The PDK used here is ASAP7 with modified .lib files: the timing, capacitance and power values were changed, while the .lef, .gds and wire RC files are unchanged. All results below are for the modified .lib, and differ from what the original PDK gives.

--- src/rtl/riscv_pkg.sv ---
// Shared encodings for the RV32I multicycle and single-cycle cores:
// FSM state codes, opcodes, ALU control and datapath mux select values.
package riscv_pkg;

  typedef enum logic [3:0] {
    S_FETCH    = 4'd0,
    S_DECODE   = 4'd1,
    S_MEMADR   = 4'd2,
    S_MEMREAD  = 4'd3,
    S_MEMWB    = 4'd4,
    S_MEMWRITE = 4'd5,
    S_EXECUTER = 4'd6,
    S_EXECUTEI = 4'd7,
    S_ALUWB    = 4'd8,
    S_BEQ      = 4'd9,
    S_JAL      = 4'd10
  } state_t;

  localparam logic [6:0] OP_LW    = 7'b0000011;
  localparam logic [6:0] OP_SW    = 7'b0100011;
  localparam logic [6:0] OP_RTYPE = 7'b0110011;
  localparam logic [6:0] OP_ITYPE = 7'b0010011;
  localparam logic [6:0] OP_BEQ   = 7'b1100011;
  localparam logic [6:0] OP_JAL   = 7'b1101111;

  localparam logic [2:0] ALU_ADD = 3'b000;
  localparam logic [2:0] ALU_SUB = 3'b001;
  localparam logic [2:0] ALU_AND = 3'b010;
  localparam logic [2:0] ALU_OR  = 3'b011;
  localparam logic [2:0] ALU_SLT = 3'b101;
  localparam logic [2:0] ALU_BAD = 3'b111;

  localparam logic [1:0] ALUOP_ADD   = 2'b00;
  localparam logic [1:0] ALUOP_SUB   = 2'b01;
  localparam logic [1:0] ALUOP_FUNCT = 2'b10;

  localparam logic [1:0] RES_ALUOUT    = 2'b00;
  localparam logic [1:0] RES_DATA      = 2'b01;
  localparam logic [1:0] RES_ALURESULT = 2'b10;

  localparam logic [1:0] SRCA_PC    = 2'b00;
  localparam logic [1:0] SRCA_OLDPC = 2'b01;
  localparam logic [1:0] SRCA_RD1   = 2'b10;

  localparam logic [1:0] SRCB_RD2  = 2'b00;
  localparam logic [1:0] SRCB_IMM  = 2'b01;
  localparam logic [1:0] SRCB_FOUR = 2'b10;

  localparam logic [1:0] IMM_I = 2'b00;
  localparam logic [1:0] IMM_S = 2'b01;
  localparam logic [1:0] IMM_B = 2'b10;
  localparam logic [1:0] IMM_J = 2'b11;

endpackage

--- src/rtl/alu_decoder.sv ---
// ALU operation decode shared by the single-cycle and multicycle cores.
module alu_decoder
  import riscv_pkg::*;
(
  input  logic [1:0] aluop,
  input  logic [2:0] funct3,
  input  logic       op5,
  input  logic       funct7b5,
  output logic [2:0] alu_control
);

  always_comb begin
    alu_control = ALU_BAD;
    case (aluop)
      ALUOP_ADD: alu_control = ALU_ADD;
      ALUOP_SUB: alu_control = ALU_SUB;
      ALUOP_FUNCT: begin
        case (funct3)
          // op5 separates R-type sub from addi, which never subtracts
          3'b000:  alu_control = (op5 & funct7b5) ? ALU_SUB : ALU_ADD;
          3'b010:  alu_control = ALU_SLT;
          3'b110:  alu_control = ALU_OR;
          3'b111:  alu_control = ALU_AND;
          default: alu_control = ALU_BAD;
        endcase
      end
      default: alu_control = ALU_BAD;
    endcase
  end

endmodule

--- src/rtl/multicycle_control.sv ---
// Moore control FSM sequencing the shared multicycle datapath, plus
// ImmSrc decode and the shared ALU decoder.
module multicycle_control
  import riscv_pkg::*;
(
  input  logic       clk,
  input  logic       reset,
  input  logic [6:0] op,
  input  logic [2:0] funct3,
  input  logic       funct7b5,
  input  logic       Zero,
  output logic       PCWrite,
  output logic       AdrSrc,
  output logic       MemWrite,
  output logic       IRWrite,
  output logic [1:0] ResultSrc,
  output logic [2:0] ALUControl,
  output logic [1:0] ALUSrcA,
  output logic [1:0] ALUSrcB,
  output logic [1:0] ImmSrc,
  output logic       RegWrite,
  output logic [3:0] state
);

  state_t     state_r, state_n;
  logic       pc_update, branch;
  logic       ir_write, reg_write, mem_write;
  logic [1:0] aluop;

  always_ff @(posedge clk) begin
    if (reset) state_r <= S_FETCH;
    else       state_r <= state_n;
  end

  always_comb begin
    state_n   = S_FETCH;
    pc_update = 1'b0;
    branch    = 1'b0;
    ir_write  = 1'b0;
    reg_write = 1'b0;
    mem_write = 1'b0;
    AdrSrc    = 1'b0;
    ResultSrc = RES_ALUOUT;
    ALUSrcA   = SRCA_PC;
    ALUSrcB   = SRCB_RD2;
    aluop     = ALUOP_ADD;
    case (state_r)
      S_FETCH: begin
        state_n   = S_DECODE;
        ir_write  = 1'b1;
        ALUSrcB   = SRCB_FOUR;
        ResultSrc = RES_ALURESULT;
        pc_update = 1'b1;
      end
      S_DECODE: begin
        ALUSrcA = SRCA_OLDPC;
        ALUSrcB = SRCB_IMM;
        case (op)
          OP_LW, OP_SW: state_n = S_MEMADR;
          OP_RTYPE:     state_n = S_EXECUTER;
          OP_ITYPE:     state_n = S_EXECUTEI;
          OP_BEQ:       state_n = S_BEQ;
          OP_JAL:       state_n = S_JAL;
          default:      state_n = S_FETCH;
        endcase
      end
      S_MEMADR: begin
        ALUSrcA = SRCA_RD1;
        ALUSrcB = SRCB_IMM;
        state_n = (op == OP_SW) ? S_MEMWRITE : S_MEMREAD;
      end
      S_MEMREAD: begin
        AdrSrc  = 1'b1;
        state_n = S_MEMWB;
      end
      S_MEMWB: begin
        ResultSrc = RES_DATA;
        reg_write = 1'b1;
      end
      S_MEMWRITE: begin
        AdrSrc    = 1'b1;
        mem_write = 1'b1;
      end
      S_EXECUTER: begin
        ALUSrcA = SRCA_RD1;
        aluop   = ALUOP_FUNCT;
        state_n = S_ALUWB;
      end
      S_EXECUTEI: begin
        ALUSrcA = SRCA_RD1;
        ALUSrcB = SRCB_IMM;
        aluop   = ALUOP_FUNCT;
        state_n = S_ALUWB;
      end
      S_ALUWB: reg_write = 1'b1;
      S_BEQ: begin
        ALUSrcA = SRCA_RD1;
        aluop   = ALUOP_SUB;
        branch  = 1'b1;
      end
      S_JAL: begin
        ALUSrcA   = SRCA_OLDPC;
        ALUSrcB   = SRCB_FOUR;
        pc_update = 1'b1;
        state_n   = S_ALUWB;
      end
      default: state_n = S_FETCH;
    endcase
  end

  always_comb begin
    case (op)
      OP_SW:   ImmSrc = IMM_S;
      OP_BEQ:  ImmSrc = IMM_B;
      OP_JAL:  ImmSrc = IMM_J;
      default: ImmSrc = IMM_I;
    endcase
  end

  // Enables are gated by reset so an aborted instruction commits nothing
  assign PCWrite  = ~reset & (pc_update | (branch & Zero));
  assign IRWrite  = ~reset & ir_write;
  assign RegWrite = ~reset & reg_write;
  assign MemWrite = ~reset & mem_write;
  assign state    = state_r;

  alu_decoder u_alu_decoder (
    .aluop       (aluop),
    .funct3      (funct3),
    .op5         (op[5]),
    .funct7b5    (funct7b5),
    .alu_control (ALUControl)
  );

endmodule

--- config.mk ---
export PLATFORM = asap7
export DESIGN_NAME = multicycle_control
export DESIGN_NICKNAME = d
export VERILOG_FILES = /design/src/rtl/riscv_pkg.sv /design/src/rtl/alu_decoder.sv /design/src/rtl/multicycle_control.sv
export SDC_FILE = /design/constraint.sdc
export NUM_CORES = 1
export LEC_CHECK = 0
export ABC_AREA = 1
export BUFFER_PORTS_ARGS = -buffer_cell BUFx2_ASAP7_75t_R
export CELL_PAD_IN_SITES_DETAIL_PLACEMENT = 1
export CELL_PAD_IN_SITES_GLOBAL_PLACEMENT = 2
export CORE_ASPECT_RATIO = 0.5
export CORE_UTILIZATION = 28
export CORNER = WC
export DETAILED_ROUTE_END_ITERATION = 8
export PLACE_DENSITY = 0.91
export REMOVE_ABC_BUFFERS = 1
export SYNTH_ARGS = -nofsm -noshare
export SYNTH_HDL_FRONTEND = slang
export SYNTH_SLANG_ARGS = --single-unit
export WC_NLDM_LIB_FILES = /design/modified/asap7sc7p5t_AO_RVT_SS_nldm_211120.lib /design/modified/asap7sc7p5t_INVBUF_RVT_SS_nldm_220122.lib /design/modified/asap7sc7p5t_OA_RVT_SS_nldm_211120.lib /design/modified/asap7sc7p5t_SIMPLE_RVT_SS_nldm_211120.lib /design/modified/asap7sc7p5t_SEQ_RVT_SS_nldm_220123.lib
--- constraint.sdc ---
# times in ps, capacitances in fF
create_clock -name clk -period 450 [get_ports clk]
set_input_delay 67.5 -clock clk [delete_from_list [all_inputs] [get_ports clk]]
set_output_delay 67.5 -clock clk [all_outputs]
set_load 0.5 [all_outputs]
--- asap7_excerpts/config.mk ---
# Excerpt of asap7/config.mk
# The design's config.mk overrides what is set with ?=.
export DONT_USE_CELLS          = *x1p*_ASAP7* *xp*_ASAP7*
export DONT_USE_CELLS          += SDF* ICG*
export IO_PLACER_H             ?= M4
export IO_PLACER_V             ?= M5
export MIN_ROUTING_LAYER       ?= M2
export MIN_CLK_ROUTING_LAYER   ?= M4
export MAX_ROUTING_LAYER       ?= M7
--- asap7_excerpts/tech.lef ---
# Excerpt of asap7/lef/asap7_tech_1x_201209.lef
LAYER M1
  TYPE ROUTING ;
  DIRECTION VERTICAL ;
  PITCH 0.036 ;
  WIDTH 0.018 ;
END M1
LAYER M2
  TYPE ROUTING ;
  DIRECTION HORIZONTAL ;
  WIDTH 0.018 ;
  PITCH 0.045 0.036 ;
END M2
LAYER M3
  TYPE ROUTING ;
  DIRECTION VERTICAL ;
  PITCH 0.036 ;
  WIDTH 0.018 ;
END M3
LAYER M4
  TYPE ROUTING ;
  DIRECTION HORIZONTAL ;
  PITCH 0.048 ;
  WIDTH 0.024 ;
END M4
LAYER M5
  TYPE ROUTING ;
  DIRECTION VERTICAL ;
  PITCH 0.048 ;
  WIDTH 0.024 ;
END M5
LAYER M6
  TYPE ROUTING ;
  DIRECTION HORIZONTAL ;
  PITCH 0.064 ;
  WIDTH 0.032 ;
END M6
LAYER M7
  TYPE ROUTING ;
  DIRECTION VERTICAL ;
  PITCH 0.064 ;
  WIDTH 0.032 ;
  TYPE ROUTING ;
  DIRECTION VERTICAL ;
END M7
# Excerpt of asap7/lef/asap7sc7p5t_28_R_1x_220121a.lef
SITE asap7sc7p5t
  CLASS CORE ;
  SIZE 0.054 BY 0.270 ;
END asap7sc7p5t
--- asap7_excerpts/setRC.tcl ---
# Excerpt of asap7/setRC.tcl
# kohm/um and fF/um, for estimates until the routed wires are extracted.
set_layer_rc -layer M2 -resistance 4.62311E-02 -capacitance 1.84542E-01
set_layer_rc -layer M3 -resistance 3.63251E-02 -capacitance 1.53955E-01
set_layer_rc -layer M4 -resistance 2.03083E-02 -capacitance 1.89434E-01
set_layer_rc -layer M5 -resistance 1.93005E-02 -capacitance 1.71593E-01
set_layer_rc -layer M6 -resistance 1.18619E-02 -capacitance 1.76146E-01
set_layer_rc -layer M7 -resistance 1.25311E-02 -capacitance 1.47030E-01
set_wire_rc -signal -resistance 3.23151E-02 -capacitance 1.73323E-01
set_wire_rc -clock -resistance 5.13971E-02 -capacitance 1.44549E-01
--- asap7_excerpts/modified/cells.lib ---
/* modified .lib (not the original values) */
/* Excerpt of the modified library that the flow read. It holds, for a selection of cell families,
   the type with the most instances after synthesis of run 1. Some cells of the worst setup path
   after synthesis of run 1 are included. Delay tables are given for some arcs of that path, cut to
   the rows and columns near its slews and loads. The other tables are samples, cut to their first
   index points. Units and nominal conditions, the same in each file, are given once. Other cells,
   attributes and tables are omitted. */
/* /design/modified/asap7sc7p5t_AO_RVT_SS_nldm_211120.lib (modified) */
library (asap7sc7p5t_AO_RVT_SS_nldm_211120) {
  delay_model : table_lookup;
  capacitive_load_unit (1,ff);
  leakage_power_unit : "1pW";
  time_unit : "1ps";
  voltage_unit : "1V";
  input_threshold_pct_fall : 50;
  input_threshold_pct_rise : 50;
  nom_voltage : 0.63;
  output_threshold_pct_fall : 50;
  output_threshold_pct_rise : 50;
  slew_lower_threshold_pct_fall : 10;
  slew_lower_threshold_pct_rise : 10;
  slew_upper_threshold_pct_fall : 90;
  slew_upper_threshold_pct_rise : 90;
  lu_table_template (delay_template_7x7_x1) {
    variable_1 : input_net_transition;
    variable_2 : total_output_net_capacitance;
  }
  cell (AOI21x1_ASAP7_75t_R) {
    area : 0.11664;
    leakage_power () {
      value : 2767.42;
    }
    pin (Y) {
      direction : output;
      function : "(!A1 * !B) + (!A2 * !B)";
      max_capacitance : 23.04;
      timing () {
        related_pin : "A1";
        timing_sense : negative_unate;
        timing_type : combinational;
        cell_rise (delay_template_7x7_x1) {
          index_1 ("5, 10");
          index_2 ("0.36, 0.72");
          values ( \
            "16.8623, 20.3038", \
            "18.5268, 21.9933" \
          );
        }
      }
    }
    pin (A1) {
      direction : input;
      capacitance : 0.957388;
    }
    pin (A2) {
      direction : input;
      capacitance : 0.823377;
    }
    pin (B) {
      direction : input;
      capacitance : 0.991706;
    }
  }
}
/* /design/modified/asap7sc7p5t_INVBUF_RVT_SS_nldm_220122.lib (modified) */
library (asap7sc7p5t_INVBUF_RVT_SS_nldm_211120) {
  lu_table_template (delay_template_7x7_x1) {
    variable_1 : input_net_transition;
    variable_2 : total_output_net_capacitance;
  }
  power_lut_template (power_template_7x7_x1) {
    variable_1 : input_transition_time;
    variable_2 : total_output_net_capacitance;
  }
  cell (BUFx12f_ASAP7_75t_R) {
    area : 0.26244;
    pin (Y) {
      direction : output;
      function : "A";
      max_capacitance : 368.64;
      timing () {
        related_pin : "A";
        timing_sense : positive_unate;
        timing_type : combinational;
        cell_fall (delay_template_7x7_x1) {
          index_1 ("20, 40, 80");
          index_2 ("5.76, 11.52");
          values ( \
            "41.5548, 46.5323", \
            "51.3444, 56.4362", \
            "65.5904, 70.9555" \
          );
        }
      }
    }
    pin (A) {
      direction : input;
      capacitance : 2.067;
    }
  }
  cell (BUFx16f_ASAP7_75t_R) {
    area : 0.32076;
    leakage_power () {
      value : 28712.9;
    }
    pin (Y) {
      direction : output;
      function : "A";
      max_capacitance : 737.28;
    }
    pin (A) {
      direction : input;
      capacitance : 2.06739;
    }
  }
  cell (INVx11_ASAP7_75t_R) {
    area : 0.18954;
    pin (Y) {
      direction : output;
      function : "!A";
      max_capacitance : 368.64;
      timing () {
        related_pin : "A";
        timing_sense : negative_unate;
        timing_type : combinational;
        cell_rise (delay_template_7x7_x1) {
          index_1 ("10, 20, 40, 80");
          index_2 ("5.76, 11.52");
          values ( \
            "12.3081, 16.5619", \
            "15.9951, 20.864", \
            "20.9, 27.6125", \
            "27.0874, 36.5472" \
          );
        }
      }
    }
    pin (A) {
      direction : input;
      capacitance : 6.627;
    }
  }
  cell (INVx1_ASAP7_75t_R) {
    area : 0.04374;
    leakage_power () {
      value : 855.661;
    }
    pin (Y) {
      direction : output;
      function : "!A";
      max_capacitance : 46.08;
      internal_power () {
        related_pin : "A";
        rise_power (power_template_7x7_x1) {
          index_1 ("5, 10");
          index_2 ("0.72, 1.44, 2.88");
          values ( \
            "0.120807, 0.122672, 0.123997", \
            "0.117353, 0.120012, 0.121574" \
          );
        }
      }
    }
    pin (A) {
      direction : input;
      capacitance : 0.654006;
    }
  }
}
/* /design/modified/asap7sc7p5t_OA_RVT_SS_nldm_211120.lib (modified) */
library (asap7sc7p5t_OA_RVT_SS_nldm_211120) {
  lu_table_template (delay_template_7x7_x1) {
    variable_1 : input_net_transition;
    variable_2 : total_output_net_capacitance;
  }
  cell (OAI21x1_ASAP7_75t_R) {
    area : 0.11664;
    leakage_power () {
      value : 2691.99;
    }
    pin (Y) {
      direction : output;
      function : "(!A1 * !A2) + (!B)";
      max_capacitance : 46.08;
      timing () {
        related_pin : "A1";
        timing_sense : negative_unate;
        timing_type : combinational;
        cell_rise (delay_template_7x7_x1) {
          index_1 ("5, 10");
          index_2 ("0.72, 1.44, 2.88");
          values ( \
            "19.0412, 24.9333, 36.5363", \
            "20.8189, 26.6829, 38.3694" \
          );
        }
      }
    }
    pin (A1) {
      direction : input;
      capacitance : 0.863722;
    }
    pin (A2) {
      direction : input;
      capacitance : 0.734468;
    }
    pin (B) {
      direction : input;
      capacitance : 0.98075;
    }
  }
}
/* /design/modified/asap7sc7p5t_SIMPLE_RVT_SS_nldm_211120.lib (modified) */
library (asap7sc7p5t_SIMPLE_RVT_SS_nldm_211120) {
  lu_table_template (delay_template_7x7_x1) {
    variable_1 : input_net_transition;
    variable_2 : total_output_net_capacitance;
  }
  power_lut_template (power_template_7x7_x1) {
    variable_1 : input_transition_time;
    variable_2 : total_output_net_capacitance;
  }
  cell (AND3x1_ASAP7_75t_R) {
    area : 0.08748;
    leakage_power () {
      value : 2714.04;
    }
    pin (Y) {
      direction : output;
      function : "(A * B * C)";
      max_capacitance : 46.08;
      timing () {
        related_pin : "A";
        timing_sense : positive_unate;
        timing_type : combinational;
        cell_rise (delay_template_7x7_x1) {
          index_1 ("5, 10, 20");
          index_2 ("0.72, 1.44, 2.88");
          values ( \
            "45.3082, 53.5504, 67.8495", \
            "47.0184, 55.2121, 69.552", \
            "50.9387, 59.1564, 73.4863" \
          );
        }
      }
    }
    pin (A) {
      direction : input;
      capacitance : 0.652915;
    }
    pin (B) {
      direction : input;
      capacitance : 0.608248;
    }
    pin (C) {
      direction : input;
      capacitance : 0.607308;
    }
  }
  cell (NAND2x2_ASAP7_75t_R) {
    area : 0.1458;
    leakage_power () {
      value : 4650.72;
    }
    pin (Y) {
      direction : output;
      function : "(!A) + (!B)";
      max_capacitance : 92.16;
      timing () {
        related_pin : "A";
        timing_sense : negative_unate;
        timing_type : combinational;
        cell_rise (delay_template_7x7_x1) {
          index_1 ("20, 40, 80");
          index_2 ("2.88, 5.76");
          values ( \
            "32.6759, 44.9817", \
            "42.4825, 55.0676", \
            "57.3181, 73.5306" \
          );
        }
      }
    }
    pin (A) {
      direction : input;
      capacitance : 2.07782;
    }
    pin (B) {
      direction : input;
      capacitance : 2.2167;
    }
  }
  cell (NOR2x1_ASAP7_75t_R) {
    area : 0.08748;
    leakage_power () {
      value : 2786.21;
    }
    pin (Y) {
      direction : output;
      function : "(!A * !B)";
      max_capacitance : 46.08;
      internal_power () {
        related_pin : "B";
        rise_power (power_template_7x7_x1) {
          index_1 ("5, 10, 20");
          index_2 ("0.72, 1.44");
          values ( \
            "0.159366, 0.161685", \
            "0.155093, 0.157875", \
            "0.151646, 0.153909" \
          );
        }
      }
    }
    pin (A) {
      direction : input;
      capacitance : 0.921401;
    }
    pin (B) {
      direction : input;
      capacitance : 0.936541;
    }
  }
  cell (NOR2x2_ASAP7_75t_R) {
    area : 0.1458;
    pin (Y) {
      direction : output;
      function : "(!A * !B)";
      max_capacitance : 92.16;
      timing () {
        related_pin : "B";
        timing_sense : negative_unate;
        timing_type : combinational;
        cell_fall (delay_template_7x7_x1) {
          index_1 ("5, 10, 20, 40");
          index_2 ("5.76, 11.52");
          values ( \
            "19.4127, 32.3127", \
            "21.1064, 33.9927", \
            "24.4316, 37.4827", \
            "31.3713, 44.3301" \
          );
        }
      }
    }
    pin (A) {
      direction : input;
      capacitance : 1.77393;
    }
    pin (B) {
      direction : input;
      capacitance : 1.88868;
    }
  }
  cell (OR2x2_ASAP7_75t_R) {
    area : 0.08748;
    leakage_power () {
      value : 2512.31;
    }
    pin (Y) {
      direction : output;
      function : "(A) + (B)";
      max_capacitance : 92.16;
    }
    pin (A) {
      direction : input;
      capacitance : 0.515607;
    }
    pin (B) {
      direction : input;
      capacitance : 0.530635;
    }
  }
  cell (OR3x1_ASAP7_75t_R) {
    area : 0.08748;
    pin (Y) {
      direction : output;
      function : "(A) + (B) + (C)";
      max_capacitance : 46.08;
      timing () {
        related_pin : "B";
        timing_sense : positive_unate;
        timing_type : combinational;
        cell_fall (delay_template_7x7_x1) {
          index_1 ("20, 40");
          index_2 ("0.72, 1.44, 2.88");
          values ( \
            "42.426, 47.5596, 55.9561", \
            "46.4738, 51.621, 59.9817" \
          );
        }
      }
    }
    pin (A) {
      direction : input;
      capacitance : 0.598605;
    }
    pin (B) {
      direction : input;
      capacitance : 0.556884;
    }
    pin (C) {
      direction : input;
      capacitance : 0.557452;
    }
  }
}
/* /design/modified/asap7sc7p5t_SEQ_RVT_SS_nldm_220123.lib (modified) */
library (asap7sc7p5t_SEQ_RVT_SS_nldm_220123) {
  lu_table_template (delay_template_7x7) {
    variable_1 : input_net_transition;
    variable_2 : total_output_net_capacitance;
  }
  power_lut_template (passive_power_template_7x1) {
    variable_1 : input_transition_time;
  }
  cell (DFFHQNx1_ASAP7_75t_R) {
    area : 0.2916;
    leakage_power () {
      value : 5320.53;
    }
    pin (QN) {
      direction : output;
      function : "IQN";
      max_capacitance : 46.08;
      timing () {
        related_pin : "CLK";
        timing_sense : non_unate;
        timing_type : rising_edge;
        cell_fall (delay_template_7x7) {
          index_1 ("5, 10, 20");
          index_2 ("1.44, 2.88");
          values ( \
            "60.2562, 70.4569", \
            "61.6669, 71.8779", \
            "64.4895, 74.6931" \
          );
        }
      }
    }
    pin (CLK) {
      direction : input;
      capacitance : 0.500235;
      internal_power () {
        when : "(!D * !QN)";
        fall_power (passive_power_template_7x1) {
          index_1 ("5, 10");
          values ( \
            "0.415198, 0.413263" \
          );
        }
      }
    }
    pin (D) {
      direction : input;
      capacitance : 0.587693;
    }
    ff (IQN,IQNN) {
      clocked_on : "CLK";
      next_state : "!D";
    }
  }
}
Results with the modified .lib:
; Word-level counts from Yosys, hierarchy flattened
; Index checks and enable logic that the tools add are counted.
; W data, S select, Z words.
[totals]
romBits = 0
wordCells = 59
output_inout_bits = 20
ramBits = 0
register_bits = 4
in_bits = 14
latch_bits = 0
memories = 0
[classes]
div = 0
n_bitwise = 8
n_shift = 0
mux = 17
reduce_logical = 12
order_cmp = 0
n_eq_ne = 21
n_mul = 0
add_sub_neg = 0
[op_table]
columns = operator, n
row1 = $pmux W4 S5, 2
row2 = $eq A4 B3 Y1 const B, 4
row3 = $pmux W2 S2, 4
row4 = $eq A7 B6 Y1 const B, 2
row5 = $eq A7 B7 Y1 const B, 2
row6 = $eq A4 B4 Y1 const B, 3
row7 = $pmux W3 S4, 1
row8 = $reduce_or A2 Y1, 6
row9 = $pmux W3 S3, 1
row10 = $eq A4 B2 Y1 const B, 2
row11 = $eq A7 B2 Y1 const B, 1
row12 = $eq A7 B5 Y1 const B, 1
row13 = $mux W1, 7
row14 = $and A1 B1 Y1, 6
row15 = $eq A3 B3 Y1 const B, 2
row16 = $pmux W2 S3, 1
row17 = $reduce_or A3 Y1, 2
row18 = $eq A4 B1 Y1 const B, 1
row19 = $logic_not A4 Y1, 1
row20 = $reduce_or A4 Y1, 1
row21 = $eq A3 B2 Y1 const B, 1
row22 = $logic_not A3 Y1, 1
row23 = $mux W3, 1
row24 = $eq A2 B1 Y1 const B, 1
row25 = 4 further kinds, 4

; Longest topological paths before layout
; Gate-level depths: netlist of run 1.
[depth]
depth_word = 5
depth_mapped = 8
ltp_nobuf = 7

; By module
; Synthesis of run 1 repeated with hierarchy kept, for this count alone.
[hier_totals]
hier_cells = 100
area_unflattened_um2 = 10.570
[modules_own_cells]
columns = module, area_per_inst_um2, instances, cells_per_inst, seq_area_each_um2
row1 = multicycle_control, 9.098, 1, 84, 1.166
row2 = alu_decoder, 1.473, 1, 16, 0.000

; Worst setup path after synthesis of run 1
; Ideal clock, no wire load.
[synth_timing]
path_type = reg-to-output
start = register state_r[1], in the netlist state[1]
end = output port ALUSrcB[0]
arrival_ps = 283.0
required_time_ps = 382.5
path_slack_ps = 99.5
path_stages_with_launch = 7
n_path_buf = 1
path_cell_list = DFFHQNx1 -> BUFx12f -> INVx11 -> NOR2x2 -> NAND2x2 -> INVx2 -> OR3x1
[synth_via]
elab_chain_cells = 3
elab_cells_between_ends = 8
classes_between = 4 x eq/ne / 1 x mux / 3 x reduce/logical
[synth_lines]
columns = element, line_no
row1 = start: declaration, multicycle_control.sv:25  ; state_t state_r, state_n;
row2 = start signal: assignment, multicycle_control.sv:32  ; else state_r <= state_n;
row3 = $eq A4 B1 Y1 (tied with other cells), multicycle_control.sv:47  ; case (state_r)
row4 = $reduce_or A3 Y1 (no line) / $reduce_or A2 Y1 (equally long branches), --
row5 = $pmux W2 S2 *, multicycle_control.sv:47
row6 = end: declaration, multicycle_control.sv:19  ; output logic [1:0] ALUSrcB,
; Every way passes the cells marked *; elsewhere a longest branch is shown, timed or not.

; Final worst setup path of run 1
[layout_timing]
start = register state_r[2], in the netlist state[2]
end = output port PCWrite
[layout_via]
elab_chain_cells = 5
elab_cells_between_ends = 9
classes_between = 2 x eq/ne / 2 x mux / 3 x bitwise / 2 x reduce/logical
[layout_lines]
columns = element, line_no
row1 = $eq A4 B4 Y1 / $logic_not A4 Y1 (equally long branches), multicycle_control.sv:47
row2 = $reduce_or A2 Y1 (no line) / $mux W1 (equally long branches), --
row3 = $mux W1 / $and A1 B1 Y1 (equally long branches), "multicycle_control.sv:47, multicycle_control.sv:121"
row4 = $or A1 B1 Y1 *, multicycle_control.sv:121  ; assign PCWrite = ~reset & (pc_update | (branch & Zero));
row5 = $and A1 B1 Y1 *, multicycle_control.sv:121
row6 = end: declaration, multicycle_control.sv:12  ; output logic PCWrite,
; Marks and branches as above.

; Use of the excerpt's cells after synthesis of run 1
[synth_cell_usage]
columns = cell, n, total_area_um2
row1 = NOR2x1, 21, 1.837
row2 = INVx1, 16, 0.700
row3 = AND3x1, 5, 0.437
row4 = DFFHQNx1, 4, 1.166
row5 = NAND2x2, 4, 0.583
row6 = AOI21x1, 4, 0.467
row7 = OAI21x1, 4, 0.467
row8 = NOR2x2, 2, 0.292
row9 = BUFx16f, 1, 0.321
row10 = BUFx12f, 1, 0.262
row11 = INVx11, 1, 0.190
row12 = OR2x2, 1, 0.087
row13 = OR3x1, 1, 0.087
row14 = other types (14), 31, 3.718
row15 = all cells, 96, 10.614

; Cell delays on the worst setup path before layout of run 1
; Ideal clock, no wire load.
[synth_path_start]
path_type = reg-to-output
launch_clk_at_ps = 0.0
[synth_path_arcs]
columns = cell, pins, edge_in_out, input_slew_ps, output_load_fF, cell_delay_ps, out_arrival_ps
row1 = DFFHQNx1, CLK -> QN, rise -> fall, 0.0, 2.07, 63.3, 63.3
row2 = BUFx12f, A -> Y, fall -> fall, 36.3, 11.18, 54.3, 117.6
row3 = INVx11, A -> Y, fall -> rise, 25.9, 4.61, 16.4, 134.0
row4 = NOR2x2, B -> Y, rise -> fall, 17.4, 6.85, 26.0, 160.0
row5 = NAND2x2, A -> Y, fall -> rise, 40.1, 5.75, 55.1, 215.1
row6 = INVx2, A -> Y, rise -> fall, 71.9, 1.38, 25.6, 240.7
row7 = OR3x1, B -> Y, fall -> fall, 27.2, 0.50, 42.3, 283.0
[synth_capture]
arrival_ps = 283.0
required_time_ps = 382.5
path_slack_ps = 99.5

Results with the modified .lib:
==> out/metrics.yaml, run 1 <==
setup_path:
  cp_cell_sequence: "NAND2x1 > NOR2x1 > AND2x4 > NOR2x1 > AOI21x1 > BUFx2"
  cpPeakStageDelay_ps: 99
  critPathMaxFanout: 5
  cp.required_ps: 383
  r2r_setup_slack_ps: 59
  arrival_ps: 411
  path_class: "flop to output pin"
  start_kind: "flop"
  cpMostUsedCell: "NOR2x1"
  reg2reg_from: "state[0]$_SDFF_PP0_"
  reg2reg_depth: 8
  cp-end-kind: "output pin"
  slowest_stage: "DFFHQNx2"
  r2r_end: "state[1]$_SDFF_PP0_"
finish:
  finish.utilization_pct: 44.75
  syn_to_final_growth_pct: 47.53
  drive_gt1_share_pct: 53.69
  final_cell_area_um2: 15.66
  stdcell_count: 179
  largest_reg_flops: 4
  diodes: 0
  finish.net_count: 165
clocking:
  clkSinkCount: 4
  cts_buffer_depth: 2
  path_clk_slew_ps: 23
  cts_tree: "done"
  cts-root-buf: "BUFx2"
  cts_buffers: 3
  htreeDepth: 1
  clkLatencyLatePin_ps: 75
worst_hold_path:
  hold_end: "state[1]$_SDFF_PP0_"
  min_from: "op[6]"
  hold_depth: 4
  hp-class: "input pin to flop"
power:
  seqPwrFrac_pct: 27.0
  p_total_mw: 0.03124
  switching_share_pct: 35.12
  pwr-share-clk_pct: 25.7
  internal_power_mw: 0.01981
  comb_power_share_pct: 47.2
  ir_drop_mv: 0.5384
  p_switching_mw: 0.01097
  leakage_nw: 454.1
  power_density_mw_per_mm2: 1995
yosys:
  syn_area_um2: 10.61
  synth_commonest_cells: "NOR2x1, INVx1, NOR3x1"
  synth.distinct_cells: 27
  synthTopCellsByArea: "NOR2x1, NOR3x1, DFFHQNx1"
  ys_ff_latch: 4
  postSynthAreaPerCell_um2: 0.1106
  synth_top_area_cell: "NOR2x1"
  postSynthCellCount: 96
  synthArstFlopShare_pct: 0
  synth_top_area_share_pct: 17.31
  yosysMostFrequentCell: "NOR2x1"
  synth_ff_type: "DFFHQNx1"
  ys_seq_area_share_pct: 10.99
  yosysWarnings: 1
sta:
  slew_headroom_pct: 70.85
  report.final.setup_viol: 9
  hold_viol: 0
  rsz0062_at_grt: "yes"
  clock-skew-final_ps: 4.012
  fin_crit_ps: 478.2
  fmax_mhz: 2091
  layout_setup_ws_ps: -28.15
  tightest_slew_ps: 93.27
  drv_slew: 0
  fin_crit_sh_pct: 106.3
status:
  violations: "setup timing"
  status: "finished, violations left"
placement:
  post_dp_cell_area_um2: 13.34
  post-place-ws_ps: 19.93
  dp_cells: 158
  io_buffers: 33
  gp_congestion: 0.5071
  hpwl_um: 206
routing:
  drc: 0
  dr_total_vias: 957
  dr.first_iter.drc_count: 1
  dr.pass1.iters: 3
  wl_per_cell_um: 1.531
  via_per_inst: 5.346
  wirelength_um: 274
  antenna_left: 0
grt:
  overflow: 0
  grt_first_pass_wirelength_um: 401
  grt_use_total_pct: 4.508
  grt_max_degree: 7
  grt_pass1_vias: 991
run:
  drv_cap: 0
floorplanning:
  rows: 15
  die_area_um2: 68.03
  start_util_pct: 30.33
  die_w_um: 10.71
  coreArea_um2: 34.99
  die_h_um: 6.354
  ios: 34
## how the worst max path moves through the flow
stage                             to  cells after the start           startpoint
after floorplan           ALUSrcB[0]                      4  state[0]$_SDFF_PP0_
after global placement    ALUSrcA[1]                      7  state[1]$_SDFF_PP0_
after detailed placement  ALUSrcA[1]                      7  state[1]$_SDFF_PP0_
after CTS                 ALUSrcA[1]                      7  state[3]$_SDFF_PP0_
after global routing      ALUSrcA[1]                      6  state[2]$_SDFF_PP0_
final                        PCWrite                      6  state[2]$_SDFF_PP0_
## routing by layer
| metal | global-route usage (%) | routed length, um | vias up |
|---|---|---|---|
| M5 | 1.957 | 13 | 0 |
| M1 | - | - | 399 |
| M2 | 9.532 | 111 | 493 |
| M3 | 8.675 | 126 | 46 |
| M4 | 1.890 | 23 | 19 |
| M6 | 0 | 0 | 0 |
| M7 | 0 | 0 | - |
## metrics by stage
stage | setup TNS, ps | hold WS, ps
4_1_cts | -95.50 | 73.55
3_5_place_dp | 0 | 154.0
3_3_place_gp | 0 | 154.2
5_1_grt | -257.3 | 76.66
2_1_floorplan | 0 | 101.5
6_report | -128.5 | 73.36
## power groups by stage
stage / Combinational (mW) / Sequential, mW / Clock, mW
2_1_floorplan: 0.00722 / 0.00899 / 0
3_3_place_gp: 0.0115 / 0.00903 / 0
3_5_place_dp: 0.0116 / 0.00906 / 0
4_1_cts: 0.0126 / 0.00879 / 0.00798
5_1_grt: 0.0154 / 0.00846 / 0.00862
6_report: 0.0148 / 0.00844 / 0.00804
## cell type report
type,instances,area [um2]
clock buffers,3,0.2187
fillers,249,19.33
inverters,23,1.443
multi-input cells,66,7.348
flip-flops and latches,4,1.210
well taps,30,0.8748
repair buffers,53,4.564
## repair_timing
action	CTS	global route
setup endpoints to repair	7	11
pin swaps	5	7
hold buffers	0	0
hold endpoints to repair	0	0
setup buffers	10	8
gates resized for setup	6	10
## placed cells by master (no fill, tap or decap), types with 2 or more instances in the layout
master and instances:
OAI21x1 4, AO21x1 3, NAND2x1 4, BUFx6f 5, BUFx3 20, NOR3x1 10
AND2x2 3, BUFx2 30, INVx2 2, INVx1 15, INVx3 2, NOR2x1 20
AOI21x1 4, NAND2x2 4, AND3x1 5, DFFHQNx2 3, NOR2x2 3
## critical path: cells and delay by family (launching register included)
family | cells | cell delay [ps]
AOI/OAI and AO/OA | 1 | 22
and+or+nand+nor | 4 | 164
buffers and inverters | 1 | 49
DFF | 1 | 99
## cells by family (layout without fill, tap and decap cells)
family                 after synthesis  after routing  synth area share, %
buffers and inverters               26             79                20.33
AND/OR/NAND/NOR                     53             53                55.08
flip-flops                           4              4                10.99
AO/OA/AOI/OAI                       13             13                13.60
(Power assumes the default switching activity.)
==> run 2, diff against run 1 <==
Settings changed: CORE_ASPECT_RATIO 0.5 to 0.7.
Results with the modified .lib:
==> run 2 against run 1 <==
Compared with the run above: the flow still finishes with violations (setup timing); final cell count is 0.56% higher; largest power group unchanged; die area is 1.6% lower; combinational power is 14% lower.
==> out/metrics.yaml, run 2 (synthesis gave the netlist of run 1 again) <==
routing:
  via_per_inst: 5.017
  antenna_left: 0
  dr.first_iter.drc_count: 5
  wl_per_cell_um: 1.356
  dr_total_vias: 903
  dr.pass1.iters: 2
  wirelength_um: 244
  drc: 0
setup_path:
  cpPeakStageDelay_ps: 99
  cp-startpoint: "state[2]$_SDFF_PP0_"
  path_class: "flop to output pin"
  critPathMaxFanout: 5
  cpMostUsedCell: "NOR2x1"
  reg2reg_depth: 8
  slowest_stage: "DFFHQNx2"
  reg2reg_from: "state[1]$_SDFF_PP0_"
  r2r_setup_slack_ps: 74
  cp_cell_sequence: "NAND2x1 > NOR2x1 > AND2x4 > NOR2x1 > AOI21x1 > BUFx2"
  arrival_ps: 415
  cp.required_ps: 383
  start_kind: "flop"
  r2r_end: "state[0]$_SDFF_PP0_"
  cp-end-kind: "output pin"
placement:
  post-place-ws_ps: 19.03
  gp_congestion: 0.4928
  io_buffers: 33
  dp_cells: 164
  hpwl_um: 214.1
grt:
  grt_use_total_pct: 4.773
  grt_first_pass_wirelength_um: 406
  grt_max_degree: 7
  overflow: 0
  grt_pass1_vias: 962
status:
  status: "finished, violations left"
  violations: "setup timing"
sta:
  report.final.setup_viol: 5
  tightest_slew_ps: 108.4
  fin_crit_sh_pct: 107.3
  clock-skew-final_ps: 3.244
  slew_headroom_pct: 66.14
  rsz0062_at_grt: "yes"
  hold_viol: 0
  fin_setup_tns_ps: -127.3
  fmax_mhz: 2072
  fin_crit_ps: 482.7
  layout_setup_ws_ps: -32.67
  drv_slew: 0
power:
  p_total_mw: 0.02947
  leakage_nw: 408.1
  power_density_mw_per_mm2: 1961
  ir_drop_mv: 0.4470
clocking:
  path_clk_slew_ps: 22
  cts_buffer_depth: 2
  clkSinkCount: 4
  cts_tree: "done"
  clkLatencyLatePin_ps: 74
  cts-root-buf: "BUFx2"
  htreeDepth: 1
  cts_buffers: 3
finish:
  finish.utilization_pct: 42.43
  drive_gt1_share_pct: 51.39
  finish.net_count: 160
  final_cell_mix: "BUFx2, NOR2x1, BUFx3"
  stdcell_count: 180
  largest_reg_flops: 4
  syn_to_final_growth_pct: 41.62
  final_common_cell: "BUFx2"
  diodes: 0
floorplanning:
  die_h_um: 7.151
  ios: 34
  die_w_um: 9.358
  rows: 18
  die_area_um2: 66.92
  start_util_pct: 29.96
  coreArea_um2: 35.43
run:
  drv_cap: 0
worst_hold_path:
  min_from: "op[6]"
  hold_depth: 4
  hold_end: "state[1]$_SDFF_PP0_"
  hp-class: "input pin to flop"
## run 2: metal layers
| layer | global-route usage, % | routed length (um) |
|---|---|---|
| M6 | 0 | 0 |
| M2 | 10.13 | 101 |
| M3 | 9.109 | 107 |
| M7 | 0 | 0 |
| M5 | 1.663 | 11 |
| M4 | 2.446 | 24 |
## run 2: worst max-delay path by stage
stage | to | slack, ps | depth (start not counted)
6_report | PCWrite | -33 | 6
3_3_place_gp | ALUSrcA[1] | 25 | 7
5_1_grt | PCWrite | -48 | 6
4_1_cts | PCWrite | -32 | 6
2_1_floorplan | ALUSrcB[0] | 70 | 4
3_5_place_dp | ALUSrcA[1] | 19 | 7
## run 2: area by class of cell
cell class	count	area [um2]
repair buffers	48	3.820
well taps	36	1.050
flip-flops and latches	4	1.210
fillers	258	20.40
inverters	23	1.443
clock buffers	3	0.2187
multi-input cells	66	7.290
## run 2: critical path, delay by kind of cell, from the launching register on
kind                   cells  cell delay, ps
AND/OR/NAND/NOR            4             169
flip-flops                 1              99
buffers and inverters      1              50
AO/OA/AOI/OAI              1              23
## run 2: repair_timing
| action | in CTS | in global routing |
|---|---|---|
| endpoints found under the setup margin | 8 | 10 |
| gates cloned | 0 | 0 |
| resized for setup | 6 | 2 |
| hold buffers | 0 | 0 |
| pin swaps | 3 | 2 |
| setup buffers | 8 | 5 |
## run 2: power breakdown
| group | total [mW] | switching (mW) | internal, mW |
|---|---|---|---|
| Sequential | 0.00871 | 0.000798 | 0.00789 |
| Combinational | 0.0128 | 0.00629 | 0.00612 |
| Clock | 0.00796 | 0.00329 | 0.00466 |
## run 2: stage by stage
stage / instance area (um2) / hold slack [ps]
6_report: 15.03 / 74.00
5_1_grt: 15.03 / 77.95
4_1_cts: 14.52 / 75.36
3_5_place_dp: 13.52 / 154.8
3_3_place_gp: 13.52 / 152.3
2_1_floorplan: 9.885 / 101.5
==> run 3, diff against run 2 <==
Settings changed: CORE_UTILIZATION 28 to 25, PLACE_DENSITY 0.91 to 0.87.
Clock period 450 ps to 410 ps, I/O delays scaled along.
Results with the modified .lib:
==> run 3 against run 2 <==
Compared with the run above: worst setup slack got worse by 27 ps; the run still ends with setup timing unresolved; clock power up 18%; non-clock buffer count increased by 1; critical path depth is the same; register-to-register slack lost 30 ps; count of clock-buffer cells in the layout unchanged; sequential cell count unchanged; utilization shrank 3.8 points; routed wire length up 6.1%; via count shrank 1.3%; worst hold slack got worse by 9.2 ps.
==> out/metrics.yaml, run 3 (synthesis gave the netlist of run 1 again) <==
placement:
  gp_congestion: 0.5044
  io_buffers: 33
  hpwl_um: 235.4
routing:
  dr.first_iter.drc_count: 6
  via_per_inst: 4.869
  wirelength_um: 259
  dr.pass1.iters: 2
  drc: 0
  wl_per_cell_um: 1.415
  dr_total_vias: 891
  antenna_left: 0
sta:
  tightest_slew_ps: 98.71
  clock-skew-final_ps: 5.938
  fin_crit_sh_pct: 114.6
  hold_ws_ps: 64.79
  layout_setup_ws_ps: -60.00
  fmax_mhz: 2128
  fin_crit_ps: 470.0
  drv_slew: 0
  rsz0062_at_grt: "yes"
  hold_viol: 0
  fin_setup_tns_ps: -503.6
  report.final.setup_viol: 13
  slew_headroom_pct: 69.15
run:
  drv_cap: 0
finish:
  final_common_cell: "BUFx2"
  final_cell_mix: "BUFx2, NOR2x1, BUFx3"
  fill_cells: 285
  diodes: 0
  finish.net_count: 161
  drive_gt1_share_pct: 51.72
  largest_reg_flops: 4
  syn_to_final_growth_pct: 44.10
clocking:
  ctsHoldBuffers: 0
  cts_tree: "done"
  cts_buffers: 3
  clkLatencyLatePin_ps: 78
  cts_buffer_depth: 2
  cts-root-buf: "BUFx2"
  htreeDepth: 1
  path_clk_slew_ps: 22
  clkSinkCount: 4
status:
  violations: "setup timing"
  status: "finished, violations left"
grt:
  grt_pass1_vias: 993
  grt_use_total_pct: 4.592
  overflow: 0
  grt_max_degree: 7
  grt_first_pass_wirelength_um: 430
worst_hold_path:
  hp-class: "input pin to flop"
  hold_depth: 4
power:
  leakage_nw: 431.5
  seqPwrFrac_pct: 29.6
  p_switching_mw: 0.01195
  internal_power_mw: 0.02024
  pwr-share-clk_pct: 28.7
  power_density_mw_per_mm2: 2133
  comb_power_share_pct: 41.8
  ir_drop_mv: 0.5733
  switching_share_pct: 36.64
setup_path:
  critPathMaxFanout: 5
  arrival_ps: 409
  reg2reg_depth: 7
  cp-end-kind: "output pin"
  cp.required_ps: 349
  path_class: "flop to output pin"
  start_kind: "flop"
floorplanning:
  die_area_um2: 72.92
  start_util_pct: 26.79
  die_h_um: 7.451
  ios: 34
  rows: 19
  coreArea_um2: 39.61
  die_w_um: 9.787
==> run 3: changes by cell type in the layout (fill, tap and decap cells not counted) <==
cell	previous run	this run
BUFx6f	1	3
BUFx3	17	16
==> run 3: worst max-delay path, stage by stage (launching register included) <==
cell      delay (ps)
DFFHQNx2          97
NAND2x1           54
NOR2x1            36
AND2x4            52
NOR2x1            21
AOI21x1           23
BUFx2             50
==> run 3: worst paths after layout <==
path	start	endpoint	slack [ps]
setup / recovery	state[2]$_SDFF_PP0_	PCWrite	-60
hold / removal	op[6]	state[1]$_SDFF_PP0_	65
setup reg to reg	state[3]$_SDFF_PP0_	state[1]$_SDFF_PP0_	44
hold reg to reg	state[2]$_SDFF_PP0_	state[0]$_SDFF_PP0_	182
==> run 3: power by group through the flow <==
| stage | sequential (mW) | combinational [mW] | clock (mW) |
|---|---|---|---|
| 6_report | 0.00964 | 0.0136 | 0.00936 |
| 5_1_grt | 0.00966 | 0.0144 | 0.0102 |
| 4_1_cts | 0.00967 | 0.0136 | 0.00914 |
| 3_5_place_dp | 0.00988 | 0.0134 | 0 |
| 3_3_place_gp | 0.00983 | 0.0132 | 0 |
| 2_1_floorplan | 0.00987 | 0.00791 | 0 |
==> run 3: metrics by stage <==
stage / power [mW] / instance area (um2) / utilization, % / std cells / worst slack [ps]
6_report: 0.03263 / 15.29 / 38.61 / 183 / -60.00
5_1_grt: 0.03422 / 15.29 / 38.61 / 183 / -79.86
4_1_cts: 0.03239 / 15.21 / 38.39 / 182 / -64.01
3_5_place_dp: 0.02328 / 14.10 / 35.59 / 172 / -5.452
3_3_place_gp: 0.02301 / 14.10 / 35.59 / 172 / 4.345
2_1_floorplan: 0.01778 / 9.885 / - / 93 / 36.44
==> run 3: layout make-up <==
cell class | count | area (um2) | area share, %
clock buffer | 3 | 0.2187 | 1.430
inverter | 23 | 1.443 | 9.438
multi-input combinational | 66 | 7.290 | 47.66
sequential | 4 | 1.210 | 7.912
tap | 38 | 1.108 | 7.245
timing repair buffer | 49 | 4.024 | 26.31
==> run 3: repair_timing <==
item | in CTS | in global routing
hold endpoints to repair | 0 | 0
resized for setup | 8 | 0
setup buffers | 7 | 1
pin swaps | 4 | 2
setup endpoints to repair | 14 | 13
==> run 3: routing by layer <==
layer	vias to the layer above	routed length (um)	track usage (%)
M3	48	109	8.248
M4	17	27	3.123
M2	435	108	9.313
M7	-	0	0
M6	0	0	0
M1	391	-	-
M5	0	13	1.968
